**src/rtl/arb_mux_n.sv**
```systemverilog
// -----------------------------------------------------------------------------
// arb_mux_n
//   N-input, WIDTH-bit registered multiplexer with a valid/ready handshake on
//   every channel. The selected channel is picked by an internal arbiter,
//   either round-robin (RR=1) or fixed priority with the lowest index winning
//   (RR=0). One output register stage; sustains one transfer per cycle.
//
// Ports
//   clk       in   1        rising-edge clock
//   rst_n     in   1        asynchronous active-low reset
//   in_data   in   N*WIDTH  channel i occupies bits [i*WIDTH +: WIDTH]
//   in_valid  in   N        channel i offers a word
//   in_ready  out  N        channel i word is taken this cycle (one-hot or zero)
//   out_data  out  WIDTH    registered selected word
//   out_valid out  1        out_data holds an untaken word
//   out_ready in   1        consumer takes out_data this cycle
//   out_sel   out  SW       index of the channel that supplied out_data
//
// in_ready is a combinational function of out_ready and in_valid; producers
// must not derive in_valid from in_ready.
// -----------------------------------------------------------------------------
module arb_mux_n #(
  parameter int WIDTH = 32,
  parameter int N     = 4,
  parameter int RR    = 1,
  localparam int SW   = (N > 1) ? $clog2(N) : 1
) (
  input  logic               clk,
  input  logic               rst_n,
  input  logic [N*WIDTH-1:0] in_data,
  input  logic [N-1:0]       in_valid,
  output logic [N-1:0]       in_ready,
  output logic [WIDTH-1:0]   out_data,
  output logic               out_valid,
  input  logic               out_ready,
  output logic [SW-1:0]      out_sel
);

  typedef enum logic {
    EMPTY = 1'b0,
    FULL  = 1'b1
  } state_t;

  state_t             state_r;
  logic               out_valid_r;
  logic [WIDTH-1:0]   out_data_r;
  logic [SW-1:0]      out_sel_r;
  logic [SW-1:0]      ptr_r;

  logic               accept_s;
  logic               any_valid_s;
  logic               xfer_s;
  logic [N-1:0]       grant_s;
  logic [SW-1:0]      gnt_idx_s;
  logic [WIDTH-1:0]   gnt_data_s;
  logic [SW-1:0]      ptr_next_s;
  logic               found_s;
  int                 search_s;
  logic [SW-1:0]      search_idx_s;

  // Output stage can take a new word when empty or when its word leaves now.
  always_comb begin
    accept_s    = (~out_valid_r) | out_ready;
    any_valid_s = |in_valid;
    xfer_s      = accept_s & any_valid_s;
  end

  // Arbiter: scan channels starting at ptr (round-robin) or at 0 (fixed
  // priority); wrap is modulo N so non-power-of-two N works.
  always_comb begin
    grant_s      = {N{1'b0}};
    gnt_idx_s    = {SW{1'b0}};
    found_s      = 1'b0;
    search_s     = 0;
    search_idx_s = {SW{1'b0}};
    for (int k = 0; k < N; k++) begin
      if (RR != 0) begin
        search_s = int'(ptr_r) + k;
      end else begin
        search_s = k;
      end
      if (search_s >= N) begin
        search_s = search_s - N;
      end else begin
        search_s = search_s;
      end
      search_idx_s = SW'(search_s);
      if (!found_s && in_valid[search_idx_s]) begin
        grant_s[search_idx_s] = 1'b1;
        gnt_idx_s             = search_idx_s;
        found_s               = 1'b1;
      end else begin
        found_s = found_s;
      end
    end
  end

  // Data mux driven by the one-hot grant.
  always_comb begin
    gnt_data_s = {WIDTH{1'b0}};
    for (int i = 0; i < N; i++) begin
      if (grant_s[i]) begin
        gnt_data_s = in_data[i*WIDTH +: WIDTH];
      end else begin
        gnt_data_s = gnt_data_s;
      end
    end
  end

  // Round-robin pointer moves to the channel after the winner, wrapping at N-1.
  always_comb begin
    if (gnt_idx_s == SW'(N - 1)) begin
      ptr_next_s = {SW{1'b0}};
    end else begin
      ptr_next_s = gnt_idx_s + SW'(1);
    end
  end

  // Handshake back to producers: only the granted channel, only when accepting.
  always_comb begin
    if (accept_s) begin
      in_ready = grant_s;
    end else begin
      in_ready = {N{1'b0}};
    end
  end

  // Output-stage FSM with its registered outputs.
  always_ff @(posedge clk or negedge rst_n) begin
    if (!rst_n) begin
      state_r     <= EMPTY;
      out_valid_r <= 1'b0;
      out_data_r  <= {WIDTH{1'b0}};
      out_sel_r   <= {SW{1'b0}};
    end else begin
      case (state_r)
        EMPTY: begin
          if (xfer_s) begin
            state_r     <= FULL;
            out_valid_r <= 1'b1;
            out_data_r  <= gnt_data_s;
            out_sel_r   <= gnt_idx_s;
          end else begin
            state_r     <= EMPTY;
            out_valid_r <= 1'b0;
          end
        end
        FULL: begin
          if (out_ready) begin
            if (xfer_s) begin
              // Drain and reload in the same cycle.
              state_r     <= FULL;
              out_valid_r <= 1'b1;
              out_data_r  <= gnt_data_s;
              out_sel_r   <= gnt_idx_s;
            end else begin
              state_r     <= EMPTY;
              out_valid_r <= 1'b0;
            end
          end else begin
            // Back-pressure: hold word, select and valid.
            state_r     <= FULL;
            out_valid_r <= 1'b1;
          end
        end
        default: begin
          state_r     <= EMPTY;
          out_valid_r <= 1'b0;
          out_data_r  <= {WIDTH{1'b0}};
          out_sel_r   <= {SW{1'b0}};
        end
      endcase
    end
  end

  generate
    if (RR != 0) begin : g_rr_ptr
      // Pointer advances only on a transfer.
      always_ff @(posedge clk or negedge rst_n) begin
        if (!rst_n) begin
          ptr_r <= {SW{1'b0}};
        end else if (xfer_s) begin
          ptr_r <= ptr_next_s;
        end else begin
          ptr_r <= ptr_r;
        end
      end
    end else begin : g_fixed_ptr
      // Fixed priority never moves the pointer.
      always_ff @(posedge clk or negedge rst_n) begin
        if (!rst_n) begin
          ptr_r <= {SW{1'b0}};
        end else begin
          ptr_r <= {SW{1'b0}};
        end
      end
    end
  endgenerate

  assign out_valid = out_valid_r;
  assign out_data  = out_data_r;
  assign out_sel   = out_sel_r;

endmodule

```
**config.mk**
```make
export PLATFORM = asap7
export DESIGN_NAME = arb_mux_n
export DESIGN_NICKNAME = d
export VERILOG_FILES = /design/src/rtl/arb_mux_n.sv
export SDC_FILE = /design/constraint.sdc
export NUM_CORES = 1
export LEC_CHECK = 0
export BUFFER_PORTS_ARGS = -buffer_cell BUFx2_ASAP7_75t_R
export CAP_MARGIN = 25
export CORE_UTILIZATION = 45
export CORNER = BC
export CTS_CLUSTER_DIAMETER = 10
export DETAILED_ROUTE_END_ITERATION = 8
export PLACE_DENSITY = 0.84
export SYNTH_ARGS = -nofsm -noshare
export SYNTH_HDL_FRONTEND = slang
export SYNTH_SLANG_ARGS = --single-unit
```
**constraint.sdc**
```tcl
# times in ps, capacitances in fF
create_clock -name clk -period 410 [get_ports clk]
set_input_delay 82 -clock clk [delete_from_list [all_inputs] [get_ports clk]]
set_output_delay 82 -clock clk [all_outputs]
set_load 1 [all_outputs]
```
After elaboration in Yosys (flattened, before gate mapping)
Index checks and enable logic that the tools add are counted.
{"block": "op_classes", "div": 0, "eq_ne": 2, "n_reduce_logical": 11, "bitwise": 6, "multipliers": 0, "mux": 46, "shift": 0, "order_cmp": 12, "add_sub_neg": 8}
{"operator": "32-bit 2-to-1 mux", "count": 6}
{"operator": "32-bit case mux with 2 select lines", "count": 1}
{"operator": "2-bit 2-to-1 mux", "count": 11}
{"operator": "4-bit 2-to-1 mux", "count": 5}
{"operator": "1-bit 2-to-1 mux", "count": 13}
{"operator": "2-bit by 3-bit less-than comparator with 1-bit output (second input constant)", "count": 4}
{"operator": "4-bit bitwise OR", "count": 3}
{"operator": "3-bit greater-or-equal comparator (second input constant)", "count": 3}
{"operator": "1-bit binary-select mux with 2-bit select", "count": 4}
{"operator": "1-bit demux with 2-bit select", "count": 4}
{"operator": "2-bit by 1-bit greater-or-equal comparator with 1-bit output (second input constant)", "count": 4}
{"operator": "2-bit by 1-bit subtractor with 2-bit output (second input constant)", "count": 4}
{"operator": "1-bit logical AND", "count": 7}
{"operator": "2-bit by 2-bit adder with 3-bit output (second input constant)", "count": 2}
{"operator": "2-bit case mux with 2 select lines", "count": 1}
{"operator": "4-bit OR reduction", "count": 1}
{"operator": "2-bit by 1-bit adder with 3-bit output (second input constant)", "count": 1}
{"operator": "2-bit by 3-bit greater-or-equal comparator with 1-bit output (second input constant)", "count": 1}
{"operator": "1-bit logical NOT", "count": 3}
{"operator": "2-bit by 1-bit adder with 2-bit output (second input constant)", "count": 1}
{"operator": "2-bit == test (second input constant)", "count": 1}
{"operator": "2-bit != test (second input constant)", "count": 1}
{"operator": "1-bit case mux with 2 select lines", "count": 1}
{"operator": "1-bit AND", "count": 1}
{"operator": "2 further kinds", "count": 2}
{"block": "word_totals", "mem_count": 0, "latch_bits": 0, "romBits": 0, "regBits": 37, "ram_bits": 0, "input_bits": 135}

Logic depth before layout (Yosys ltp)
Gate-level depths: netlist of the first run.
{"block": "depth", "depth_word": 21, "depth_mapped": 8, "mapped_depth_nobuf": 5}

Worst setup path before layout of the first run
OpenSTA, ideal clock, no wires.
{"block": "synth_timing", "path_kind": "input -> output", "startpoint": "input in_valid[1]", "endpoint": "output in_ready[0]", "arrival_ps": 199.8, "path_slack_ps": 128.2, "n_path_buf": 3, "required_time_ps": 328.0, "cell_stages": 7, "cell_sequence": "BUFx3 > OAI22x1 > AND2x2 > OA21x2 > BUFx2 > BUFx3 > OA21x2"}
{"block": "synth_between", "elab_chain_cells": 13, "elab_cells_between_ends": 25, "cone_classes": "16 x mux; 3 x bitwise; 6 x reduce/logical"}
{"element": "start, declared", "line_no": "31", "text": "input logic [N-1:0] in_valid,"}
{"element": "1-bit binary-select mux with 2-bit select", "line_no": "88", "text": "if (!found_s && in_valid[search_idx_s]) begin"}
{"element": "1-bit 2-to-1 mux (implied by the code)", "line_no": "88"}
{"element": "1-bit 2-to-1 mux", "line_no": "88"}
{"element": "1-bit logical NOT", "line_no": "88"}
{"element": "1-bit logical AND", "line_no": "88"}
{"element": "1-bit 2-to-1 mux", "line_no": "88"}
{"element": "1-bit logical NOT", "line_no": "88"}
{"element": "1-bit logical AND", "line_no": "88"}
{"element": "1-bit 2-to-1 mux", "line_no": "88"}
{"element": "1-bit logical NOT", "line_no": "88"}
{"element": "1-bit logical AND", "line_no": "88"}
{"element": "4-bit 2-to-1 mux (*)", "line_no": "88"}
{"element": "4-bit 2-to-1 mux (*)", "line_no": "121", "text": "if (accept_s) begin"}
{"element": "end, declared", "line_no": "32", "text": "output logic [N-1:0] in_ready,"}
Every way passes the cells marked *; elsewhere a longest branch is shown, timed or not. The select of a mux whose other input is x is not followed.

Worst setup path after layout of the first run
{"block": "layout_timing", "startpoint": "register ptr_r[1]", "endpoint": "output in_ready[3]"}
{"block": "layout_between", "elab_chain_cells": 15, "elab_cells_between_ends": 60, "cone_classes": "7 x add/sub; 12 x order compare; 28 x mux; 3 x bitwise; 10 x reduce/logical"}
{"element": "start, declared", "line_no": "48", "text": "logic [SW-1:0] ptr_r;"}
{"element": "start signal, assigned", "line_no": "181", "text": "ptr_r <= {SW{1'b0}};"}
{"element": "start signal, assigned", "line_no": "183", "text": "ptr_r <= ptr_next_s;"}
{"element": "start signal, assigned", "line_no": "185", "text": "ptr_r <= ptr_r;"}
{"element": "branches (longest 13 deep; another with 2-bit by 1-bit adder with 3-bit output)"}
{"element": "4-bit 2-to-1 mux (*)", "line_no": "88"}
{"element": "4-bit 2-to-1 mux (*)", "line_no": "121"}
Mark *: on every way between the ends. The select of a mux whose other input is x is not followed.

==> impl_metrics.json, run 1 <==
{
  "outcome": "finished, final reports clean",
  "yosys-top-cells-area": "DFFASRHQNx1 35%, INVx1 15%, OA222x2 14%",
  "p_leak_nw": 23.5,
  "critPathSlowestCell": "DFFASRHQNx1",
  "area_growth_syn_to_layout_pct": 36.4,
  "cts_max_level": 2,
  "crit_path_max_fanout": 33,
  "synth_top_area_share_pct": 34.6,
  "tns_ps": 0,
  "postPlaceCellArea_sq_um": 54.7,
  "crit_family": "simple AND/OR/NAND/NOR gates",
  "arrival_ps": 240,
  "startpoint_type": "flop",
  "wl_microns": 1020,
  "vias_per_cell": 6.14,
  "required_ps": 328,
  "portBuffers": 173,
  "n_antenna_cell": 0,
  "hold_viol": 0,
  "use_m2_pct": 18.4,
  "critPathKind": "flop to output pin",
  "slew_viol_final": 0,
  "first_pass_iters": 3,
  "root_buffer": "BUFx2",
  "hold_buffers": 0,
  "peakVddDrop_mv": 2.42,
  "cap_viol_max_count": 0,
  "worstMarginPinSlew_ps": 140,
  "synth-async-reset-ratio_pct": 100,
  "vias": 3673,
  "yosysTopAreaCell": "DFFASRHQNx1",
  "worst-path-buf-inv": 1,
  "synth.avg_cell_area_sq_um": 0.121,
  "fin_crit_ps": 321,
  "ys_dominant_reg_cell": "DFFASRHQNx1",
  "path_clk_slew_ps": 25,
  "final_cells": 598,
  "first_iter_violations": 38,
  "syn-cell-area_sq_um": 40.5,
  "top_usage_layer": "M2",
  "rsz0062_at_grt": "false",
  "setup_viol": 0,
  "grt_pass1_vias": 3774,
  "ys_warn_count": 1,
  "dp.cells": 590,
  "ant_nets": 0,
  "cts_setup_buffers": 0,
  "rows": 34,
  "synthCells": 335,
  "fp.dieW_microns": 11.5,
  "power-per-cell-area_nw_per_um2": 9330,
  "dieArea_sq_um": 132,
  "grt_usage_pct": 9.43,
  "initial_core_util_pct": 46.7,
  "slew_headroom_pct": 56.3,
  "design_area_sq_um": 55.2,
  "fillCellCount": 517,
  "core_area_sq_um": 86.8,
  "synth_seq_cells": 37,
  "cts_tree": "built",
  "die_h_microns": 11.5,
  "clockBufferDepth": 2,
  "layout.nets": 664,
  "grt_use_m4_pct": 4.54,
  "clock_sinks": 37,
  "worst_clock_skew_ps": 3.71,
  "ioPinCount": 174,
  "m3_usage_pct": 17.4,
  "drc": 0,
  "crit_chain": "AND2x4 > OA21x2 > OR3x2 > NOR2x1 > BUFx2",
  "max_freq_ghz": 3.11,
  "end_kind": "output pin",
  "finalCritPeriodShare_pct": 78.4,
  "place.gp.congestion": 0.543,
  "grt_max_degree": 38,
  "drive_gt1_share_pct": 44.0,
  "fin_ws_ps": 88.5,
  "wire_per_inst_microns": 1.70,
  "synth_most_common_cell": "INVx1",
  "hpwl_microns": 836,
  "cts-buffers-inserted": 5,
  "multi_input_area_sq_um": 18.0,
  "clock_latency_ps": 38,
  "max_stage_delay_ps": 69,
  "seq_area_sq_um": 14.0,
  "seq_area_frac_synth_pct": 34.6,
  "hold_class": "flop to flop",
  "dp_slack_ps": 103,
  "cts_resized": 0,
  "finish.utilization_pct": 63.7,
  "synthTopCellsByCount": "135 x INVx1, 37 x DFFASRHQNx1, 33 x AOI21x1",
  "synth_cell_types": 26,
  "grt_pass1_wl_microns": 1640,
  "gr-total-overflow": 0
}
## cells by family (layout without fill, tap and decap cells)
| logic type | after synthesis | in the layout | share of synthesized area (%) |
|---|---|---|---|
| buf+inv | 162 | 321 | 20.9 |
| flops | 37 | 37 | 34.6 |
| simple gates | 17 | 17 | 3.93 |
| other cells | 1 | 37 | 0.108 |
| compound gates | 118 | 118 | 40.4 |
## state kept, by name, indices dropped and copies added, names as in the netlist
name and flops:
out_data 32, out_sel 2, out_valid 1, ptr_r 2
## final timing paths
path	endpoint	from	slack (ps)	depth (start not counted)
setup / recovery	in_ready[3]	ptr_r[1]$_DFFE_PN0P_	89	5
hold / removal	out_data[22]$_DFFE_PN0P_	out_data[22]$_DFFE_PN0P_	38	1
setup reg to reg	out_data[2]$_DFFE_PN0P_	ptr_r[1]$_DFFE_PN0P_	170	5
hold reg to reg	out_data[22]$_DFFE_PN0P_	out_data[22]$_DFFE_PN0P_	38	1
max in group asynchronous	out_data[7]$_DFFE_PN0P_	rst_n	323	1
min in group asynchronous	ptr_r[1]$_DFFE_PN0P_	rst_n	59	1
## cells in the final DEF, fill, tap and decap left out
master	netlist	final
AO221x1	1	1
INVx3	1	1
OA21x2	8	8
TIEHIx1	1	37
AND2x4	1	1
AO21x1	8	7
BUFx2	12	181
OR3x1	2	2
OAI22x1	1	1
OR3x2	1	1
AO32x1	1	1
INVx1	135	135
NOR2x1	6	6
AND2x2	2	2
OA222x2	32	32
AO221x2	1	1
NAND2x1	3	3
BUFx3	7	2
AOI21x1	33	33
AOI211x1	1	1
BUFx6f	6	2
AO21x2	0	1
AOI22x1	32	32
OR2x2	1	1
DFFASRHQNx1	37	37
OR5x1	1	1
## layout make-up
class | count | area share, %
flip-flops and latches | 37 | 25.4
repair buffers | 177 | 23.7
tie cells | 37 | 2.93
inverters | 136 | 10.8
well taps | 68 | 3.59
clock buffers | 8 | 1.06
multi-input cells | 135 | 32.5
## where the power goes
group          internal [mW]  switching [mW]
clock                 0.0257          0.0427
sequential             0.165          0.0294
combinational          0.131           0.121
## metrics by stage
stage          hold slack (ps)  power [mW]
2_1_floorplan             37.2       0.379
3_3_place_gp              38.2       0.448
3_5_place_dp              38.3       0.452
4_1_cts                   38.4       0.518
5_1_grt                   39.1       0.536
6_report                  38.2       0.516
## worst reg2reg max path, stage delays in order, from the launching register on
cell and delay (ps):
DFFASRHQNx1 69, AND2x4 28, OA21x2 16, OR3x2 54, OA222x2 48, AOI22x1 12
## layer usage
metal | routed length, microns | vias to the layer above
M5 | 119 | 0
M7 | 0 | -
M4 | 136 | 106
M3 | 441 | 292
M1 | - | 1452
M6 | 0 | 0
M2 | 319 | 1823
Power figures use the tool's default switching activity.
==> run 2, diff against run 1 <==
--- a/config.mk
+++ b/config.mk
@@ -5,13 +5,14 @@
 export SDC_FILE = /design/constraint.sdc
 export NUM_CORES = 1
 export LEC_CHECK = 0
+export ABC_AREA = 1
 export BUFFER_PORTS_ARGS = -buffer_cell BUFx2_ASAP7_75t_R
 export CAP_MARGIN = 25
 export CORE_UTILIZATION = 45
 export CORNER = BC
 export CTS_CLUSTER_DIAMETER = 10
 export DETAILED_ROUTE_END_ITERATION = 8
-export PLACE_DENSITY = 0.84
+export PLACE_DENSITY = 0.78
 export SYNTH_ARGS = -nofsm -noshare
 export SYNTH_HDL_FRONTEND = slang
 export SYNTH_SLANG_ARGS = --single-unit
==> constraint.sdc (replaced) <==
# times in ps, capacitances in fF
create_clock -name clk -period 320 [get_ports clk]
set_input_delay 64 -clock clk [delete_from_list [all_inputs] [get_ports clk]]
set_output_delay 64 -clock clk [all_outputs]
set_load 1 [all_outputs]
==> impl_metrics.json, run 2 <==
{
  "holdWs_ps": 32.7,
  "cts_max_level": 2,
  "max_stage_delay_ps": 48,
  "ant_nets": 0,
  "dieArea_sq_um": 179,
  "rsz0062_at_grt": "true",
  "core_area_sq_um": 126,
  "layout.nets": 863,
  "slew_headroom_pct": 57.5,
  "grt_use_m4_pct": 3.50,
  "outcome": "finished, violations left",
  "syn-cell-area_sq_um": 58.3,
  "fin_ws_ps": -12.0,
  "regToRegStartpoint": "ptr_r[0]$_DFFE_PN0P_",
  "ys_dominant_reg_cell": "DFFASRHQNx1",
  "ioPinCount": 174,
  "fp.dieW_microns": 13.4,
  "grt_max_degree": 38,
  "synth_cell_types": 27,
  "yosys-top-cells-area": "DFFASRHQNx1 24%, AOI21x1 20%, NOR2x1 12%",
  "wl_microns": 1420,
  "drive_gt1_share_pct": 33.3,
  "synth_top_area_share_pct": 24.1,
  "end_kind": "output pin",
  "final_common_cell": "BUFx2",
  "layout_common_cells": "169 x BUFx2, 106 x INVx1, 101 x AOI21x1, 77 x NOR2x1, 44 x NAND2x1",
  "required_ps": 256,
  "yosysTopAreaCell": "DFFASRHQNx1",
  "setup_viol": 3,
  "finish.utilization_pct": 61.3,
  "portBuffers": 173,
  "worstMarginPinSlew_ps": 136,
  "die_h_microns": 13.4,
  "seq_area_frac_synth_pct": 24.1,
  "grt_pass1_vias": 4946,
  "grt_usage_pct": 9.82,
  "p_leak_nw": 39.2,
  "clockBufferDepth": 2,
  "synthCells": 510,
  "cts_tree": "built",
  "hold_viol": 0,
  "cap_viol_max_count": 0,
  "finalCritPeriodShare_pct": 104,
  "critPathKind": "flop to output pin",
  "hpwl_microns": 1130,
  "critPathSlowestCell": "DFFASRHQNx1",
  "m3_usage_pct": 20.1,
  "clock_latency_ps": 43,
  "drc": 0,
  "hold_buffers": 0,
  "crit_path_max_fanout": 7,
  "use_m2_pct": 20.4,
  "critPathLaunch": "ptr_r[0]$_DFFE_PN0P_",
  "wire_per_inst_microns": 1.75,
  "largest_reg_flops": 32,
  "n_antenna_cell": 0,
  "startpoint_type": "flop",
  "fillCellCount": 697,
  "place.gp.congestion": 0.551,
  "path_clk_slew_ps": 19,
  "peakVddDrop_mv": 15.2,
  "max_freq_ghz": 3.01,
  "ys_warn_count": 1,
  "worst_clock_skew_ps": 3.27,
  "clock_sinks": 37,
  "cts-buffers-inserted": 5,
  "vias": 5012,
  "power-per-cell-area_nw_per_um2": 29500,
  "gr-total-overflow": 0,
  "synth_most_common_cell": "INVx1",
  "synth_seq_cells": 37,
  "rows": 41,
  "grt_pass1_wl_microns": 2290,
  "crit_chain": "BUFx3 > INVx5 > NAND2x2 > NAND2x1 > NOR2x1 > NAND3x1 > NOR2x2 > INVx2 > AOI21x1 > INVx2 > NOR2x2 > AND2x2 > BUFx3",
  "first_iter_violations": 54,
  "synth.avg_cell_area_sq_um": 0.114,
  "vias_per_cell": 6.18,
  "fin_crit_ps": 332,
  "worstHoldStart": "in_data[116]",
  "top_usage_layer": "M2",
  "initial_core_util_pct": 46.4,
  "area_growth_syn_to_layout_pct": 32.1,
  "violations": "setup timing",
  "slew_viol_final": 0,
  "first_pass_iters": 2,
  "synthTopCellsByCount": "107 x INVx1, 101 x AOI21x1, 78 x NOR2x1",
  "tns_ps": -27.8,
  "synth-async-reset-ratio_pct": 100,
  "arrival_ps": 268,
  "root_buffer": "BUFx4",
  "hold_class": "primary input to flop"
}
run 2: cell types whose count changed after synthesis, moves of 7 or more:
| cell | before | now |
|---|---|---|
| INVx1 | 135 | 107 |
| OA21x2 | 8 | 1 |
| NOR2x1 | 6 | 78 |
| AOI21x1 | 33 | 101 |
| NOR3x1 | 0 | 33 |
| OA222x2 | 32 | 0 |
| OAI21x1 | 0 | 41 |
| NAND2x1 | 3 | 46 |
| AOI22x1 | 32 | 1 |
run 2: logic make-up after synthesis:
group,share of synthesized area (%)
AND/OR/NAND/NOR,32.1
AO/OA/AOI/OAI,30.0
buffers and inverters,13.3
flip-flops,24.1
XOR/XNOR,0.550
other,0.0750
run 2: final cells by class:
class	count	area, sq um	share of cell area [%]
Sequential cell	37	14.0	18.2
Tie cell	37	1.62	2.10
Timing Repair Buffer	207	16.1	20.8
Clock buffer	7	0.977	1.27
Inverter	110	4.91	6.38
Clock inverter	1	0.0875	0.114
Tap cell	82	2.39	3.11
Multi-Input combinational cell	330	36.9	48.0
run 2: metrics by stage:
stage | cells | instance area (sq um) | total power, mW | setup slack [ps]
2_1_floorplan | 546 | 59.9 | 1.77 | 17.4
3_3_place_gp | 785 | 73.7 | 1.98 | 23.5
3_5_place_dp | 785 | 73.7 | 2.00 | 16.2
4_1_cts | 809 | 76.5 | 2.25 | -6.39
5_1_grt | 811 | 77.0 | 2.36 | -23.0
6_report | 811 | 77.0 | 2.27 | -12.0
run 2: repair_timing:
item / CTS / global route
cloned: 0 / 0
setup buffers: 16 / 2
pin swaps: 18 / 7
endpoints found under the hold margin: 0 / 0
resized for setup: 7 / 5
setup endpoints to repair: 4 / 4
run 2: path summary, 6_finish.rpt:
| kind | end | slack, ps | cells after the start |
|---|---|---|---|
| worst max-delay path | in_ready[3] | -12 | 13 |
| worst min-delay path | out_data[20]$_DFFE_PN0P_ | 33 | 3 |
| worst max register to register | out_data[24]$_DFFE_PN0P_ | 18 | 13 |
| worst min register to register | out_data[2]$_DFFE_PN0P_ | 48 | 3 |
| max in group asynchronous | out_data[8]$_DFFE_PN0P_ | 250 | 1 |
| min in group asynchronous | out_valid$_DFF_PN0_ | 39 | 1 |
run 2: report_power, final:
part           internal [mW]  switching, mW
clock network         0.0814         0.0640
logic                  0.671           1.11
registers              0.316         0.0297
run 2: routing by layer:
| metal | up-vias | routed length, microns |
|---|---|---|
| M7 | - | 0 |
| M5 | 2 | 95 |
| M3 | 362 | 683 |
| M1 | 1976 | - |
| M2 | 2560 | 475 |
| M4 | 112 | 164 |
| M6 | 0 | 0 |
run 2: critical path, delay by kind of cell (launching register included):
family | cells | cell delay [ps]
AO/OA/AOI/OAI | 1 | 14
buffers and inverters | 5 | 63
flip-flops | 1 | 48
AND/OR/NAND/NOR | 7 | 96
==> run 3, diff against run 2 <==
==> constraint.sdc (replaced) <==
# times in ps, capacitances in fF
create_clock -name clk -period 320 [get_ports clk]
set_input_delay 64 -clock clk [delete_from_list [all_inputs] [get_ports clk]]
set_output_delay 64 -clock clk [all_outputs]
set_load 5 [all_outputs]
==> impl_metrics.json, run 3 (synthesis results as in run 2) <==
{
  "slew_viol_final": 0,
  "wl_microns": 1440,
  "startpoint_type": "flop",
  "switching_share_pct": 56.4,
  "area_growth_syn_to_layout_pct": 30.4,
  "critPathLaunch": "ptr_r[0]$_DFFE_PN0P_",
  "regToRegStartpoint": "ptr_r[0]$_DFFE_PN0P_",
  "drive_gt1_share_pct": 32.2,
  "vias": 4959,
  "portBuffers": 173,
  "ioPinCount": 174,
  "initial_core_util_pct": 46.4,
  "fin_ws_ps": -21.0,
  "seq_area_sq_um": 14.0,
  "largest_reg_flops": 32,
  "grt_pass1_vias": 5043,
  "slew_headroom_pct": 58.6,
  "hpwl_microns": 1130,
  "first_iter_violations": 77,
  "vias_per_cell": 6.16,
  "worstMarginPinSlew_ps": 132,
  "required_ps": 256,
  "max_freq_ghz": 2.93,
  "dieArea_sq_um": 179,
  "first_pass_iters": 4,
  "layout.nets": 859,
  "root_buffer": "BUFx4",
  "cts-buffers-inserted": 5,
  "gr-total-overflow": 0,
  "wl_m2_microns": 492,
  "final_common_cell": "BUFx2",
  "multi_input_area_sq_um": 36.7,
  "clock_sinks": 37,
  "grt_usage_pct": 9.93,
  "arrival_ps": 277,
  "rows": 41,
  "critPathKind": "flop to output pin",
  "place.gp.congestion": 0.546,
  "n_antenna_cell": 0,
  "critPathSlowestCell": "DFFASRHQNx1",
  "worstHoldStart": "in_data[118]",
  "internal_power_mw": 1.02,
  "peakVddDrop_mv": 15.3,
  "setup_viol": 4,
  "crit_path_max_fanout": 5,
  "fin_crit_ps": 341,
  "wire_per_inst_microns": 1.78,
  "hold_viol": 0,
  "power-per-cell-area_nw_per_um2": 30900,
  "grt_pass1_wl_microns": 2320,
  "wl_m4_microns": 148,
  "clock_latency_ps": 41,
  "rsz0062_at_grt": "true",
  "path_clk_slew_ps": 17,
  "power_switching_mw": 1.33,
  "cts_tree": "built",
  "drc": 0,
  "p_total_mw": 2.35,
  "clockBufferDepth": 2,
  "hold_class": "primary input to flop",
  "m3_length_microns": 695,
  "p_leak_nw": 38.3,
  "seq_power_share_pct": 14.9,
  "crit_chain": "BUFx3 > XOR2x2 > OAI21x1 > NAND2x2 > NAND2x2 > NOR2x2 > INVx2 > AOI21x1 > INVx2 > NOR2x2 > AND2x4 > BUFx6f",
  "p_comb_share_pct": 80.2,
  "postPlaceCellArea_sq_um": 73.6,
  "finalCritPeriodShare_pct": 107,
  "worst_clock_skew_ps": 2.65,
  "cts_max_level": 2,
  "outcome": "finished, violations left",
  "ant_nets": 0,
  "violations": "setup timing",
  "max_stage_delay_ps": 58,
  "design_area_sq_um": 76.0,
  "end_kind": "output pin",
  "grt_max_degree": 38,
  "layout_common_cells": "169 x BUFx2, 106 x INVx1, 101 x AOI21x1, 78 x NOR2x1, 46 x NAND2x1",
  "fillCellCount": 670,
  "fp.dieW_microns": 13.4,
  "core_area_sq_um": 126,
  "die_h_microns": 13.4,
  "clkPwrFrac_pct": 4.9,
  "cap_viol_max_count": 0
}
[run 3: area by class of cell]
| cell class | count | share of cell area, % |
|---|---|---|
| inverters | 110 | 6.43 |
| clock buffers | 6 | 0.978 |
| tie cells | 37 | 2.13 |
| well taps | 82 | 3.15 |
| multi-input cells | 330 | 48.3 |
| flip-flops and latches | 37 | 18.5 |
| repair buffers | 203 | 20.6 |
[run 3: repair_timing]
| item | CTS | global route |
|---|---|---|
| hold endpoints to repair | 0 | 0 |
| pin swaps | 8 | 9 |
| setup buffers | 10 | 6 |
| hold buffers | 0 | 0 |
| setup endpoints to repair | 4 | 17 |
| resized for setup | 12 | 2 |
[run 3: layer usage]
layer,global-route usage (%),vias up
M5,3.96,2
M3,20.7,332
M6,0,0
M4,3.30,108
M2,20.6,2551
M7,0,-
M1,-,1966
[run 3: worst max-delay path: cells and delay by family (launching register included)]
kind | cells | cell delay [ps]
xor+xnor | 1 | 31
compound gates | 2 | 29
buf+inv | 4 | 52
flops | 1 | 58
simple gates | 5 | 61
[run 3: stage by stage]
stage | setup WS [ps] | utilization, % | std cells | hold WS [ps] | TNS [ps]
final | -21.0 | 60.6 | 805 | 35.0 | -60.7
after global routing | -29.3 | 60.6 | 805 | 34.2 | -92.4
after CTS | -15.5 | 60.2 | 801 | 34.9 | -40.2
after detailed placement | 9.20 | 58.6 | 785 | 47.7 | 0
after global placement | 17.7 | 58.6 | 785 | 47.3 | 0
after floorplan | 11.6 | - | 546 | 47.1 | 0
[run 3: path summary, 6_finish.rpt]
path | end | slack, ps | depth (start not counted)
hold / removal | out_data[22]$_DFFE_PN0P_ | 35 | 3
max in group asynchronous | out_data[26]$_DFFE_PN0P_ | 250 | 1
setup reg to reg | out_data[0]$_DFFE_PN0P_ | 11 | 13
hold reg to reg | out_data[15]$_DFFE_PN0P_ | 48 | 3
setup / recovery | in_ready[3] | -21 | 12
min in group asynchronous | out_valid$_DFF_PN0_ | 41 | 1
[run 3: power groups by stage]
stage	clock, mW	sequential (mW)	combinational, mW
after floorplan	0	0.345	1.56
after global placement	0	0.358	1.76
after detailed placement	0	0.359	1.79
after CTS	0.116	0.350	1.86
after global routing	0.121	0.354	1.96
final	0.114	0.350	1.88
